## src/rtl/bcd_pkg.sv

```systemverilog
// rtl/bcd_pkg.sv - shared BCD types, constants and helper functions for bcd_updown_counter
package bcd_pkg;

  typedef logic [3:0] bcd_digit_t;

  localparam bcd_digit_t BCD_MAX_DIGIT = 4'd9;

  // Helpers work on a fixed wide vector; narrower values are zero-extended,
  // which is neutral for both validity and magnitude compare.
  localparam int BCD_MAX_DIGITS = 16;
  localparam int BCD_WIDE_W     = 4 * BCD_MAX_DIGITS;

  typedef logic [BCD_WIDE_W-1:0] bcd_wide_t;

  // True when every nibble is a decimal digit.
  function automatic logic bcd_is_valid(input bcd_wide_t value);
    logic ok;
    ok = 1'b1;
    for (int i = 0; i < BCD_MAX_DIGITS; i++) begin
      if (value[4*i +: 4] > BCD_MAX_DIGIT) ok = 1'b0;
    end
    return ok;
  endfunction

  // a <= b, compared digit by digit from the most significant digit down.
  function automatic logic bcd_le(input bcd_wide_t a, input bcd_wide_t b);
    logic le;
    logic decided;
    le      = 1'b1;
    decided = 1'b0;
    for (int i = BCD_MAX_DIGITS - 1; i >= 0; i--) begin
      if (!decided && (a[4*i +: 4] != b[4*i +: 4])) begin
        le      = (a[4*i +: 4] < b[4*i +: 4]);
        decided = 1'b1;
      end
    end
    return le;
  endfunction

endpackage

```

## src/rtl/bcd_digit.sv

```systemverilog
// rtl/bcd_digit.sv - one BCD digit of the ripple chain, combinational next value
module bcd_digit
  import bcd_pkg::*;
(
  input  bcd_digit_t d,
  input  logic       up,
  input  logic       down,
  input  logic       cin,
  input  logic       bin,
  output bcd_digit_t q,
  output logic       cout,
  output logic       bout
);

  // Step the digit when its carry/borrow-in is active; wrap 9->0 / 0->9 and ripple on.
  always_comb begin
    q    = d;
    cout = 1'b0;
    bout = 1'b0;
    if (up && cin) begin
      if (d == BCD_MAX_DIGIT) begin
        q    = '0;
        cout = 1'b1;
      end else begin
        q = d + 4'd1;
      end
    end else if (down && bin) begin
      if (d == '0) begin
        q    = BCD_MAX_DIGIT;
        bout = 1'b1;
      end else begin
        q = d - 4'd1;
      end
    end
  end

endmodule

```

## src/rtl/bcd_updown_counter.sv

```systemverilog
// rtl/bcd_updown_counter.sv - multi-digit BCD counter with limit, load check and pulses; BCD_DOWN_EN adds down-counting
module bcd_updown_counter
  import bcd_pkg::*;
#(
  parameter int                         BCD_DIGITS = 2,
  parameter logic [BCD_DIGITS-1:0][3:0] LIMIT      = {BCD_DIGITS{4'd9}},
  parameter bit                         SATURATE   = 1'b0
) (
  input  logic                         clk,
  input  logic                         rst,
  input  logic                         en,
  input  logic                         clear,
  input  logic                         load,
  input  logic [BCD_DIGITS-1:0][3:0]   load_value,
  input  logic                         inc,
`ifdef BCD_DOWN_EN
  input  logic                         dec,
`endif
  output logic [BCD_DIGITS-1:0][3:0]   bcd,
  output logic                         carry,
  output logic                         borrow,
  output logic                         at_limit,
  output logic                         at_zero,
  output logic                         load_err
);

  // BCD_DIGITS is limited to BCD_MAX_DIGITS by the width of the package helpers.
  localparam bcd_wide_t LIMIT_WIDE = BCD_WIDE_W'(LIMIT);

  logic [BCD_DIGITS-1:0][3:0] bcd_q, bcd_next, ripple;
  logic                       carry_q, carry_next;
  logic                       load_err_q, load_err_next;
  logic                       borrow_next;
  logic                       count_up, count_dn;
  logic                       load_ok;
  logic [BCD_DIGITS:0]        chain_c, chain_b;
  logic                       unused_chain_top;
  bcd_wide_t                  load_wide;

`ifdef BCD_DOWN_EN
  logic borrow_q;
  assign count_up = inc & ~dec;
  assign count_dn = dec & ~inc;
  assign borrow   = borrow_q;
`else
  assign count_up = inc;
  assign count_dn = 1'b0;
  assign borrow   = 1'b0;
`endif

  assign load_wide = BCD_WIDE_W'(load_value);
  assign load_ok   = bcd_is_valid(load_wide) && bcd_le(load_wide, LIMIT_WIDE);

  // Ripple chain: digit 0 always steps, higher digits step on carry/borrow from below.
  assign chain_c[0] = 1'b1;
  assign chain_b[0] = 1'b1;

  genvar gi;
  generate
    for (gi = 0; gi < BCD_DIGITS; gi++) begin : g_digit
      bcd_digit u_digit (
        .d    (bcd_q[gi]),
        .up   (count_up),
        .down (count_dn),
        .cin  (chain_c[gi]),
        .bin  (chain_b[gi]),
        .q    (ripple[gi]),
        .cout (chain_c[gi+1]),
        .bout (chain_b[gi+1])
      );
    end
  endgenerate

  // Ripple-out of the top digit only happens at all-9s/all-0s, already covered by the limit/zero decode.
  assign unused_chain_top = chain_c[BCD_DIGITS] ^ chain_b[BCD_DIGITS];

  assign at_limit = (bcd_q == LIMIT);
  assign at_zero  = (bcd_q == '0);

  // Next state with priority clear > load > count; limit/zero handling overrides the ripple result.
  always_comb begin
    bcd_next      = bcd_q;
    carry_next    = 1'b0;
    borrow_next   = 1'b0;
    load_err_next = 1'b0;
    if (clear) begin
      bcd_next = '0;
    end else if (load) begin
      if (load_ok) bcd_next = load_value;
      else         load_err_next = 1'b1;
    end else if (count_up) begin
      if (at_limit) begin
        if (!SATURATE) begin
          bcd_next   = '0;
          carry_next = 1'b1;
        end
      end else begin
        bcd_next = ripple;
      end
    end else if (count_dn) begin
      if (at_zero) begin
        if (!SATURATE) begin
          bcd_next    = LIMIT;
          borrow_next = 1'b1;
        end
      end else begin
        bcd_next = ripple;
      end
    end
  end

  // Count register and pulse flops; en low holds the count and drops pulses.
  always_ff @(posedge clk) begin
    if (rst) begin
      bcd_q      <= '0;
      carry_q    <= 1'b0;
      load_err_q <= 1'b0;
`ifdef BCD_DOWN_EN
      borrow_q   <= 1'b0;
`endif
    end else if (en) begin
      bcd_q      <= bcd_next;
      carry_q    <= carry_next;
      load_err_q <= load_err_next;
`ifdef BCD_DOWN_EN
      borrow_q   <= borrow_next;
`endif
    end else begin
      carry_q    <= 1'b0;
      load_err_q <= 1'b0;
`ifdef BCD_DOWN_EN
      borrow_q   <= 1'b0;
`endif
    end
  end

  assign bcd      = bcd_q;
  assign carry    = carry_q;
  assign load_err = load_err_q;

endmodule

```

## config.mk

```make
export PLATFORM = ihp-sg13g2
export DESIGN_NAME = bcd_updown_counter
export DESIGN_NICKNAME = d
export VERILOG_FILES = /design/src/rtl/bcd_pkg.sv /design/src/rtl/bcd_digit.sv /design/src/rtl/bcd_updown_counter.sv
export SDC_FILE = /design/constraint.sdc
export NUM_CORES = 1
export LEC_CHECK = 0
export ABC_AREA = 0
export BUFFER_PORTS_ARGS = -buffer_cell sg13g2_buf_1
export CORE_MARGIN = 20
export CORE_UTILIZATION = 30
export DETAILED_ROUTE_END_ITERATION = 12
export PLACE_DENSITY_LB_ADDON = 0.2
export RECOVER_POWER = 25
export SYNTH_ARGS = -nofsm -noshare
export SYNTH_HDL_FRONTEND = slang
export SYNTH_SLANG_ARGS = --single-unit
```

## constraint.sdc

```tcl
create_clock -name clk -period 1.4 [get_ports clk]
set_input_delay 0.21 -clock clk [delete_from_list [all_inputs] [get_ports clk]]
set_output_delay 0.21 -clock clk [all_outputs]
set_load 0.01 [all_outputs]
```

-- Yosys cells after proc, flatten, opt, wreduce, memory -nomap -nowiden
Cells that the tools add are included.
- register bits after elaboration: 10
- input port bits: 14
- output and inout bits: 13
- word-level logic and storage cells: 47
- reductions and logical operators: 11
- add/subtract/negate cells: 2
- equality and inequality tests: 6
- bitwise operators: 3
- $lt $le $gt $ge: 4
- muxes and demuxes: 17
- operator list (operator ; number):
    two-way mux 8 bit ; 5
    two-way mux 4 bit ; 3
    two-way mux 1 bit ; 9
    adder 4 x 1 -> 4 bit, second input constant ; 2
    equality test 4 bit, second input constant ; 2
    equality test 8 bit, second input constant ; 1
    greater-than comparator 4 bit, second input constant ; 2
    logical NOT 8 bit ; 1
    less-than comparator 4 bit, second input constant ; 2
    inequality test 4 bit, second input constant ; 2
    OR reduction 5 bit ; 1
    AND reduction 4 bit ; 1
    nonzero test 4 bit ; 1
    OR reduction 4 bit ; 1
    logical AND 1 bit ; 3
    inequality test 3 x 2 -> 1 bit, second input constant ; 1
    NOT 1 bit ; 3
    AND reduction 3 bit ; 1
    nonzero test 3 bit ; 1
    logical NOT 1 bit ; 1

-- Longest topological paths before layout
Gate-level depths: netlist of the first run.
- depth after elaboration: 9
- depth in mapped cells: 7
- mapped depth without buffers: 5

-- Cells and area by module
A second synthesis of the first run with hierarchy kept.
- cell total of the unflattened synthesis: 161
- area, all modules: 2004.9 um^2
- modules (own cells, without submodules) (module ; times used ; area each (um^2) ; cells an instance ; seq. area each (um^2)):
    bcd_updown_counter ; 1 ; 1184.8 ; 77 ; 489.9
    bcd_digit ; 2 ; 410.1 ; 42 ; 0.0

-- Worst setup path before layout of the first run
OpenSTA, ideal clock, no wires.
- path kind: register to register
- start: reg bcd_q (netlist bit bcd[0])
- end: reg bcd_q (netlist bit bcd[6])
- path buffers: 2
- library setup time: 120 ps
- setup slack: 366 ps
- cell stages (with the launch flop): 8
- arrival: 914 ps
- cell sequence: dfrbpq_1 > buf_4 > nor2b_1 > nand4_1 > and3_1 > buf_4 > or3_1 > a21oi_2
- longest elaborated chain between the ends: 6
- elaborated cells on any way between the ends: 11
- classes of those cells: eq/ne: 2; mux: 6; reduce/logical: 3
- ends and longest elaborated chain (element ; RTL line ; source):
    start: declaration ; bcd_updown_counter.sv:30 ; logic [BCD_DIGITS-1:0][3:0] bcd_q, bcd_next, ripple;
    start signal: assignment ; bcd_updown_counter.sv:122 ; bcd_q <= bcd_next;
    equality test 4 bit ; bcd_digit.sv:21 ; if (d == BCD_MAX_DIGIT) begin
    two-way mux 1 bit ; bcd_digit.sv:21 ;
    two-way mux 1 bit ; bcd_digit.sv:20 ; if (up && cin) begin
    logical AND 1 bit ; bcd_digit.sv:20 ;
    nonzero test 4 bit (no source line) ; - ;
    AND reduction 4 bit (no source line) ; - ;
Several ways; a longest one is shown, not always the timed one. The select of a mux whose other input is x is not followed.
A chain may end at the register's enable or synchronous reset.

-- Worst setup path in the final report of the first run
- start: reg bcd_q (netlist bit bcd[3])
- end: out at_limit
- longest elaborated chain between the ends: 1
- ends and longest elaborated chain (element ; RTL line ; source):
    equality test 8 bit ; bcd_updown_counter.sv:77 ; assign at_limit = (bcd_q == LIMIT);
    end: declaration ; bcd_updown_counter.sv:22 ; output logic at_limit,
Every way passes these cells.

==> impl_results.md, run 1 <==
* Worst-Skew Late Latency at 160 ps
* RePlAce Congestion at 0.513
* Layout Nets at between 150 and 200
* Worst path slowest cell: dfrbpq_1
* Detailed placement HPWL at 2780 um
* Crit path buf inv count at 1
* DIE AREA at 11700 um^2
* Seq/Total Area, Yosys at 0.349
* PwrDens at 349 nW/um^2
* Top FF cell, synth: dfrbpq_1
* Worst-path fanout max at 5
* Reg clk slew, reported paths at about 50 ps
* Crit path kind: reg2out
* Share of the synthesized area in the top cell type at 0.349
* DRC violations left at 0
* Final Cycle Share at 0.841
* Root Driver: buf_2
* Total number of vias at approximately 830
* Switching Share at 0.191
* Grt ovf at 0
* Seq cells post-synth at 10
* Tapcells at 0
* Worst setup SP type: flip-flop
* Sw power at 0.000109 W
* Drt via density at 5.79
* Hold-fix buffers, CTS at 0
* Internal power at approximately 0.00046 W
* Cell area after layout at 1640 um^2
* Most frequent cells in the layout: 31 x buf_1, 18 x o21ai_1, 11 x nand2_1, 11 x a21oi_1
* Worst Reg-to-Reg Cells at 5
* Critical path endpoint category: output port
* Peak Freq at 849 MHz
* Core Area at 4380 um^2
* Status: completed
* Netlist cell types at 28
* Layout area overhead at 17.2%
* H-tree depth at 1
* Worst hold slack at 232 ps
* Skew final at a little over 0.9 ps
* DIE WIDTH at 108 um
* Slew at the pin closest to its max-slew limit at 258 ps
* # clock sinks at 10
* Initial antenna violation count at 0
* Fillers at between 300 and 400
* Worst vdd ir at about 2.4 mV
* CP arrival at 970 ps
* Logic pwr share at 0.138
* Clock Power Share at 0.172
* Post-layout min period at 1180 ps
* Global-route usage over all layers at 0.0399
* Worst path depth at 4
* Top Ports at 27
* Multi-input combinational cell area at 784 um^2
* Largest delay share family, worst path: simple AND/OR/NAND/NOR gates
* Synthesis Warnings at 1
* Post-cts sizing count at 0
* Fin. Hold Viols at 0
* N_diodes at 0
* Initial Utilization at 0.320
* Final Slew Violations at 0
* First-pass GRT wire length at 5360 um
* Register area at around 490 um^2
* Port Buf Inserts at 25
* CTS tree: done
* Most common cell after layout, fill and taps aside: buf_1
* RSZ-0062 raised after global routing: false
* Final Setup Violations at 0
* Crit-path cells: nor2b_1 > nand2_1 > nor3_1 > buf_1
* Mapped Area at 1400 um^2
* Share of cells above drive strength 1 at 0.0347
* CTS buffer count at 3
* Setup ws final at between 200 and 250 ps
* Cell taking the most area after synthesis: dfrbpq_1
* Routed WL per cell at 23.0 um
* Clock Tree Buf Depth at 2
* Mapped Cells at 107
* TNS Setup at 0 ps
* Die Span Y at 108 um
* Drt pass-1 iters at 4
* Post-CTS setup buffers at 0
* DRT iter0 DRCs at 42
* Hold depth at 2
* Delay of the slowest critical-path stage at 240 ps
* Max-fanout violation count at 0
* P_leak at 169 nW
* FP Rows at 17
* Vias in the first global route at 879
* Pre-CTS WS at roughly 240 ps
* Syn_area_per_cell at 13.1 um^2
* Drt total wl at 3310 um
* Req. time, crit path at between 1000 and 1500 ps
* Max Cap Viol at 0
* DRT antenna net count at 0
* Placement Cell Area at roughly 1600 um^2
* Sequential power share at 0.690
* Pin count of the biggest net entering global routing at 9
* Synth area leaders: dfrbpq_1 35%, o21ai_1 12%, a21oi_1 7.1%
* Worst slew margin at 0.897
* Hold Path Class: in2reg
==> power groups by stage <==
| stage | combinational, W | clock (W) | sequential, W |
|---|---|---|---|
| after global routing | 0.0000895 | 0.000109 | 0.000396 |
| final | 0.0000793 | 0.0000985 | 0.000396 |
| after floorplan | 0.0000526 | 0 | 0.000403 |
| after global placement | 0.0000779 | 0 | 0.000402 |
| after detailed placement | 0.0000789 | 0 | 0.000402 |
| after CTS | 0.0000792 | 0.000102 | 0.000396 |
==> Yosys cell counts (2+ instances only) <==
master    count
o21ai_1      18
a21oi_1      11
nand2_1      11
dfrbpq_1     10
inv_1         7
nand2b_1      5
nand4_1       5
nor2b_1       5
nor4_1        5
and3_1        3
nand3_1       3
nor2_1        3
buf_1         2
buf_4         2
or2_1         2
or3_1         2
xnor2_1       2
==> sequential cells by signal, summed over array words and instances, names as in the netlist <==
signal	flops
bcd	8
carry	1
load_err	1
==> final timing paths <==
path	start	end	slack (ps)
min reg2reg	bcd[3]	bcd[3]	370
min	rst	bcd[6]	230
max	bcd[3]	at_limit	220
max reg2reg	bcd[3]	bcd[6]	280
==> cell families (layout without fill, tap and decap cells) <==
logic type | Yosys count | in the layout | share of synthesized area
simple gates | 48 | 48 | 0.323
compound gates | 32 | 32 | 0.215
buf+inv | 13 | 41 | 0.0815
flops | 10 | 10 | 0.349
other cells | 2 | 11 | 0.0103
xor+xnor | 2 | 2 | 0.0207
==> layer usage <==
layer | vias up | routed length [um] | GRT usage
Metal2 | 381 | 1820 | 0.106
Metal5 | - | 0 | 0
Metal3 | 8 | 1480 | 0.0597
Metal1 | 445 | - | -
Metal4 | 0 | 14 | 0
==> per-stage QoR <==
stage,power (W),cells,utilization
6_report,0.000574,144,0.375
2_1_floorplan,0.000455,116,-
4_1_cts,0.000577,144,0.375
3_5_place_dp,0.000481,141,0.369
3_3_place_gp,0.000480,141,0.369
5_1_grt,0.000594,144,0.375
==> final cells by class <==
type	count	share of cell area
multi-input cells	82	0.477
flip-flops and latches	10	0.298
repair buffers	31	0.137
tie cells	11	0.0486
inverters	7	0.0232
clock buffers	3	0.0166
(Power assumes the default switching activity.)
==> run 2, diff against run 1 <==
==> constraint.sdc (replaced) <==
create_clock -name clk -period 1 [get_ports clk]
set_input_delay 0.15 -clock clk [delete_from_list [all_inputs] [get_ports clk]]
set_output_delay 0.15 -clock clk [all_outputs]
set_load 0.01 [all_outputs]
==> impl_results.md, run 2 (synthesis gave the netlist of run 1 again) <==
* Most common cell after layout, fill and taps aside: buf_1
* Core Area at 4380 um^2 (unchanged)
* Req. time, crit path at 850 ps (-340 ps)
* Die Span Y at 108 um (unchanged)
* CTS tree: done
* Worst setup SP type: flip-flop
* DRT antenna net count at 0 (unchanged)
* Status: completed
* CP arrival at 840 ps (-130 ps)
* Drt via density at 5.62 (-3.0%)
* Worst-path fanout max at 2 (-3)
* Setup crit start: bcd[3]
* Fin. Hold Viols at 0 (unchanged)
* CTS buffer count at 3 (unchanged)
* Peak Freq at ~1000 MHz
* Global-route usage over all layers at 0.0402 (+0.000346)
* P_leak at 160 nW (-5.4%)
* Detailed placement HPWL at 2820 um (+1.1%)
* DRT iter0 DRCs at 33 (-21%)
* DRC violations left at 0 (unchanged)
* Clock Tree Buf Depth at 2 (unchanged)
* Fillers at 299 (-4.5%)
* RR Startpoint: bcd[0]
* N_diodes at 0 (unchanged)
* Most frequent cells in the layout: 41 x buf_1, 18 x o21ai_1, 12 x buf_2
* Tapcells at 0 (unchanged)
* R2R Path End: bcd[7]
* Share of cells above drive strength 1 at 0.152 (+0.117)
* Port Buf Inserts at 25 (unchanged)
* Final Setup Violations at 0 (unchanged)
* Layout Nets at 180 (+13%)
* Setup ws final at 9.40 ps (-213 ps)
* Final Slew Violations at 0 (unchanged)
* Critical path endpoint category: output port
* Root Driver: buf_2
* Metal4 wire len at 85 um (+510%)
* PwrDens at 458 nW/um^2 (+31%)
* Drt total wl at 3470 um (+4.7%)
* Setup crit end: at_limit
* Drt pass-1 iters at 4 (unchanged)
* Multi-input combinational cell area at 813 um^2 (+3.7%)
* Layout area overhead at 33.4%
* Worst slew margin at 0.934 (+0.0366)
* Pre-CTS WS at -46.6 ps (-289 ps)
* Slew at the pin closest to its max-slew limit at 166 ps (-91.8 ps)
* Grt ovf at 0 (unchanged)
* Skew final at 2.02 ps (+1.08 ps)
* Max-fanout violation count at 0 (unchanged)
* Largest register FFs at 8 (unchanged)
* Worst hold slack at 176 ps (-55.5 ps)
* # clock sinks at 10 (unchanged)
* Pin count of the biggest net entering global routing at 9 (unchanged)
* Routed WL per cell at 21.0 um (-8.6%)
* Crit path kind: reg2out
* Initial Utilization at 0.320 (unchanged)
* FP Rows at 17 (unchanged)
* Metal2 wire length at 1840 um (+1.2%)
* Reg clk slew, reported paths at 70 ps (+20 ps)
* Post-layout min period at just under 1000 ps
* RePlAce Congestion at 0.507 (-1.1%)
* H-tree depth at 1 (unchanged)
* Max Cap Viol at 0 (unchanged)
* DIE WIDTH at 108 um (unchanged)
* Initial antenna violation count at 0 (unchanged)
* Worst R2R Setup Slack at 70 ps (-210 ps)
* Metal3 wire length at 1540 um (+4.3%)
* Register area at 495 um^2 (+1.1%)
* Worst Reg-to-Reg Cells at 5 (unchanged)
* Worst-Skew Late Latency at 170 ps (about the same)
* Final Cycle Share at 0.991
* Post-layout util at 0.427 (+0.0518)
* DIE AREA at 11700 um^2 (unchanged)
* RSZ-0062 raised after global routing: true
* Vias in the first global route at 895 (+1.8%)
* Top Ports at 27 (unchanged)
* Hold Path Class: in2reg
* First-pass GRT wire length at 5260 um (-1.9%)
* Total number of vias at 927 (+11%)
* Worst vdd ir at 3.74 mV (+57%)
-- run 2: worst min-delay path by stage --
stage | start | endpoint | slack (ps) | depth (start not counted)
2_1_floorplan | rst | bcd[6] | 200 | 1
3_3_place_gp | rst | bcd[6] | 350 | 2
3_5_place_dp | bcd[6] | bcd[6] | 360 | 2
4_1_cts | rst | bcd[6] | 180 | 2
5_1_grt | rst | bcd[6] | 180 | 2
6_report | rst | bcd[6] | 180 | 2
-- run 2: layout make-up --
cell class                      count  share of cell area
Multi-Input combinational cell     82               0.435
Inverter                            7              0.0204
Timing Repair Buffer               51               0.219
Sequential cell                    10               0.265
Tie cell                           11              0.0427
Clock buffer                        4              0.0184
-- run 2: repair_timing --
| item | 4_1_cts | 5_1_grt |
|---|---|---|
| pin swaps | 1 | 1 |
| gates resized for setup | 8 | 8 |
| setup endpoints to repair | 2 | 5 |
| hold buffers | 0 | 0 |
| setup buffers | 0 | 3 |
-- run 2: worst max-delay path, stage by stage, from the launching register on --
cell	delay (ps)
dfrbpq_1	200
nor2b_2	120
buf_2	90
nand2_2	60
nor3_2	110
buf_2	110
-- run 2: metrics by stage --
step,setup TNS (ps),std cells,instance area [um^2],power (W)
after floorplan,0,116,1480,0.000640
after global placement,-163,158,1760,0.000691
after detailed placement,-111,158,1760,0.000692
after CTS,0,162,1830,0.000857
after global routing,-52.1,165,1870,0.000892
final,0,165,1870,0.000856
-- run 2: where the power goes --
| group | switching [W] | internal [W] |
|---|---|---|
| clock | 0.0000965 | 0.0000712 |
| sequential | 0.00000541 | 0.000547 |
| combinational | 0.0000759 | 0.0000595 |
-- run 2: routing by layer --
layer,GRT usage,vias up,share of wire
Metal1,-,484,-
Metal2,0.101,425,0.53
Metal3,0.0639,18,0.44
Metal4,0.00121,0,0.025
Metal5,0,-,0
==> run 3, diff against run 2 <==
--- a/config.mk
+++ b/config.mk
@@ -14,4 +14,5 @@
 export RECOVER_POWER = 25
 export SYNTH_ARGS = -nofsm -noshare
 export SYNTH_HDL_FRONTEND = slang
+export SYNTH_HIERARCHICAL = 1
 export SYNTH_SLANG_ARGS = --single-unit
==> impl_results.md, run 3 <==
* Status: complete, but fails checks
* Failing checks: negative setup slack
* Hold-fix buffers, CTS at 0 (unchanged)
* Core Area at 6100 um^2 (+39%)
* R2R Path End: bcd[7]
* # clock sinks at 10 (unchanged)
* Layout Nets at 257 (+43%)
* Logic pwr share at 0.199 (+0.041)
* Worst R2R Setup Slack at -360 ps (-430 ps)
* DRT iter0 DRCs at 77 (+130%)
* Critical path endpoint category: flip-flop
* DRT antenna net count at 0 (unchanged)
* First-pass GRT wire length at 8280 um (+57%)
* Req. time, crit path at 1060 ps (+210 ps)
* Port Buf Inserts at 25 (unchanged)
* Final Slew Violations at 0 (unchanged)
* Post-layout min period at 1360 ps (+365 ps)
* Mapped Area at 1970 um^2 (+40%)
* Internal power at 0.000762 W (+12%)
* Clock Tree Buf Depth at 2 (unchanged)
* Sw power at 0.000202 W (+13%)
* Worst-path fanout max at 3 (+1)
* Final Setup Violations at 10 (+10)
* Worst hold slack at 176 ps (-0.0440 ps)
* CTS tree: done
* TNS Setup at -2380 ps (-2380 ps)
* Routed WL per cell at 21.2 um (+1.0%)
* DIE WIDTH at 121 um (+12%)
* Multi-input combinational cell area at 1310 um^2 (+61%)
* Worst setup SP type: flip-flop
* Switching Share at 0.209 (+0.00151)
* Top Ports at 27 (unchanged)
* H-tree depth at 1 (unchanged)
* Layout area overhead at 42.9%
* Vias in the first global route at 1337 (+49%)
* Fillers at 381 (+27%)
* Post-layout util at 0.462 (+0.0348)
* RR Startpoint: bcd[1]
* Die Span Y at 121 um (+12%)
* Setup ws final at -356 ps (-365 ps)
* DIE AREA at 14700 um^2 (+25%)
* PwrDens at 342 nW/um^2 (-25%)
* Drt via density at 5.56 (-1.0%)
* Max-fanout violation count at 0 (unchanged)
* Final Cycle Share at 1.36 (+0.365)
* Synthesis Warnings at 5 (+4)
* Root Driver: buf_4
* Cell area after layout at 2820 um^2 (+51%)
* RSZ-0062 raised after global routing: true
* Sequential power share at 0.576 (-0.070)
* Most common cell after layout, fill and taps aside: buf_1
* Drt pass-1 iters at 4 (unchanged)
* Worst-Skew Late Latency at 170 ps (about the same)
* Setup crit start: bcd[1]
* Detailed placement HPWL at 4140 um (+47%)
* Pin count of the biggest net entering global routing at 9 (unchanged)
* Skew final at 1.94 ps (-0.0777 ps)
* CTS buffer count at 3 (unchanged)
* Max Cap Viol at 0 (unchanged)
* Fin. Hold Viols at 0 (unchanged)
* N_diodes at 0 (unchanged)
* Tapcells at 0 (unchanged)
* Largest register FFs at 8 (unchanged)
* Total number of vias at 1346 (+45%)
* Placed Cells at 230 (+46%)
* Most frequent cells in the layout: 53 x buf_1, 16 x o21ai_1, 15 x nand2_1
* Placement Cell Area at 2510 um^2 (+42%)
* Hold Path Class: in2reg
* Crit path kind: reg2reg
* Grt ovf at 0 (unchanged)
* Slew at the pin closest to its max-slew limit at 197 ps (+31.4 ps)
* Mapped Cells at 158 (+48%)
* Initial antenna violation count at 0 (unchanged)
* Syn_area_per_cell at 12.5 um^2 (-4.9%)
* Initial Utilization at 0.323 (+0.00300)
* P_leak at 221 nW (+38%)
* Worst Reg-to-Reg Cells at 10 (+5)
* Global-route usage over all layers at 0.0503 (+0.0101)
* Worst slew margin at 0.921 (-0.0125)
* RePlAce Congestion at 0.550 (+8.4%)
* Setup crit end: bcd[7]
* DRC violations left at 0 (unchanged)
* Post-route insts no fill at 242 (+47%)
* Reg clk slew, reported paths at 40 ps (-30 ps)
* Drt total wl at 5140 um (+48%)
* Share of cells above drive strength 1 at 0.211 (+0.0592)
* Worst vdd ir at 8.47 mV (+130%)
* Clock Power Share at 0.226 (+0.030)
* Register area at 503 um^2 (+1.5%)
* Peak Freq at 738 MHz (-27%)
* CP arrival at 1410 ps (+570 ps)
* FP Rows at 20 (+3)
[run 3: how the worst min path moves through the flow]
stage	startpoint	endpoint	cells past startpoint
4_1_cts	en	load_err	3
6_report	en	load_err	3
5_1_grt	en	load_err	3
2_1_floorplan	inc	carry	2
3_3_place_gp	en	load_err	3
3_5_place_dp	en	load_err	3
[run 3: layout make-up]
type | instances | area share
inverters | 3 | 0.00580
repair buffers | 80 | 0.284
multi-input cells | 126 | 0.465
flip-flops and latches | 10 | 0.178
clock buffers | 4 | 0.0180
tie cells | 19 | 0.0490
[run 3: routing by layer]
layer   up-vias  global-route usage  wire length, um
Metal1      724                   -                -
Metal2      589               0.128             2750
Metal3       33              0.0791             2270
Metal4        0                   0              112
Metal5        -                   0                0
[run 3: power by group through the flow]
| stage | Sequential [W] | Clock (W) | Combinational [W] |
|---|---|---|---|
| 4_1_cts | 0.000553 | 0.000224 | 0.000174 |
| 5_1_grt | 0.000554 | 0.000241 | 0.000212 |
| 3_3_place_gp | 0.000560 | 0 | 0.000162 |
| 6_report | 0.000555 | 0.000217 | 0.000192 |
| 3_5_place_dp | 0.000560 | 0 | 0.000164 |
| 2_1_floorplan | 0.000562 | 0 | 0.000106 |
[run 3: what timing repair did]
item                                   4_1_cts  5_1_grt
gates resized for setup                     17       22
setup buffers                                5        3
endpoints found under the hold margin        0        0
cloned                                       0        0
pin swaps                                    8        8
setup endpoints to repair                   11       11
[run 3: worst max-delay path: stages (launching register included)]
cell	delay, ps
dfrbpq_2	190
nor2_2	60
and4_2	180
and2_1	120
nand4_1	100
and4_1	110
o21ai_1	50
nor2b_1	130
o21ai_1	60
a221oi_1	150
a21o_1	100
[run 3: per-stage QoR]
stage / power, W / setup slack [ps]
after detailed placement: 0.000724 / -402
final: 0.000964 / -356
after CTS: 0.000951 / -327
after global routing: 0.00101 / -404
after floorplan: 0.000669 / -363
after global placement: 0.000722 / -386
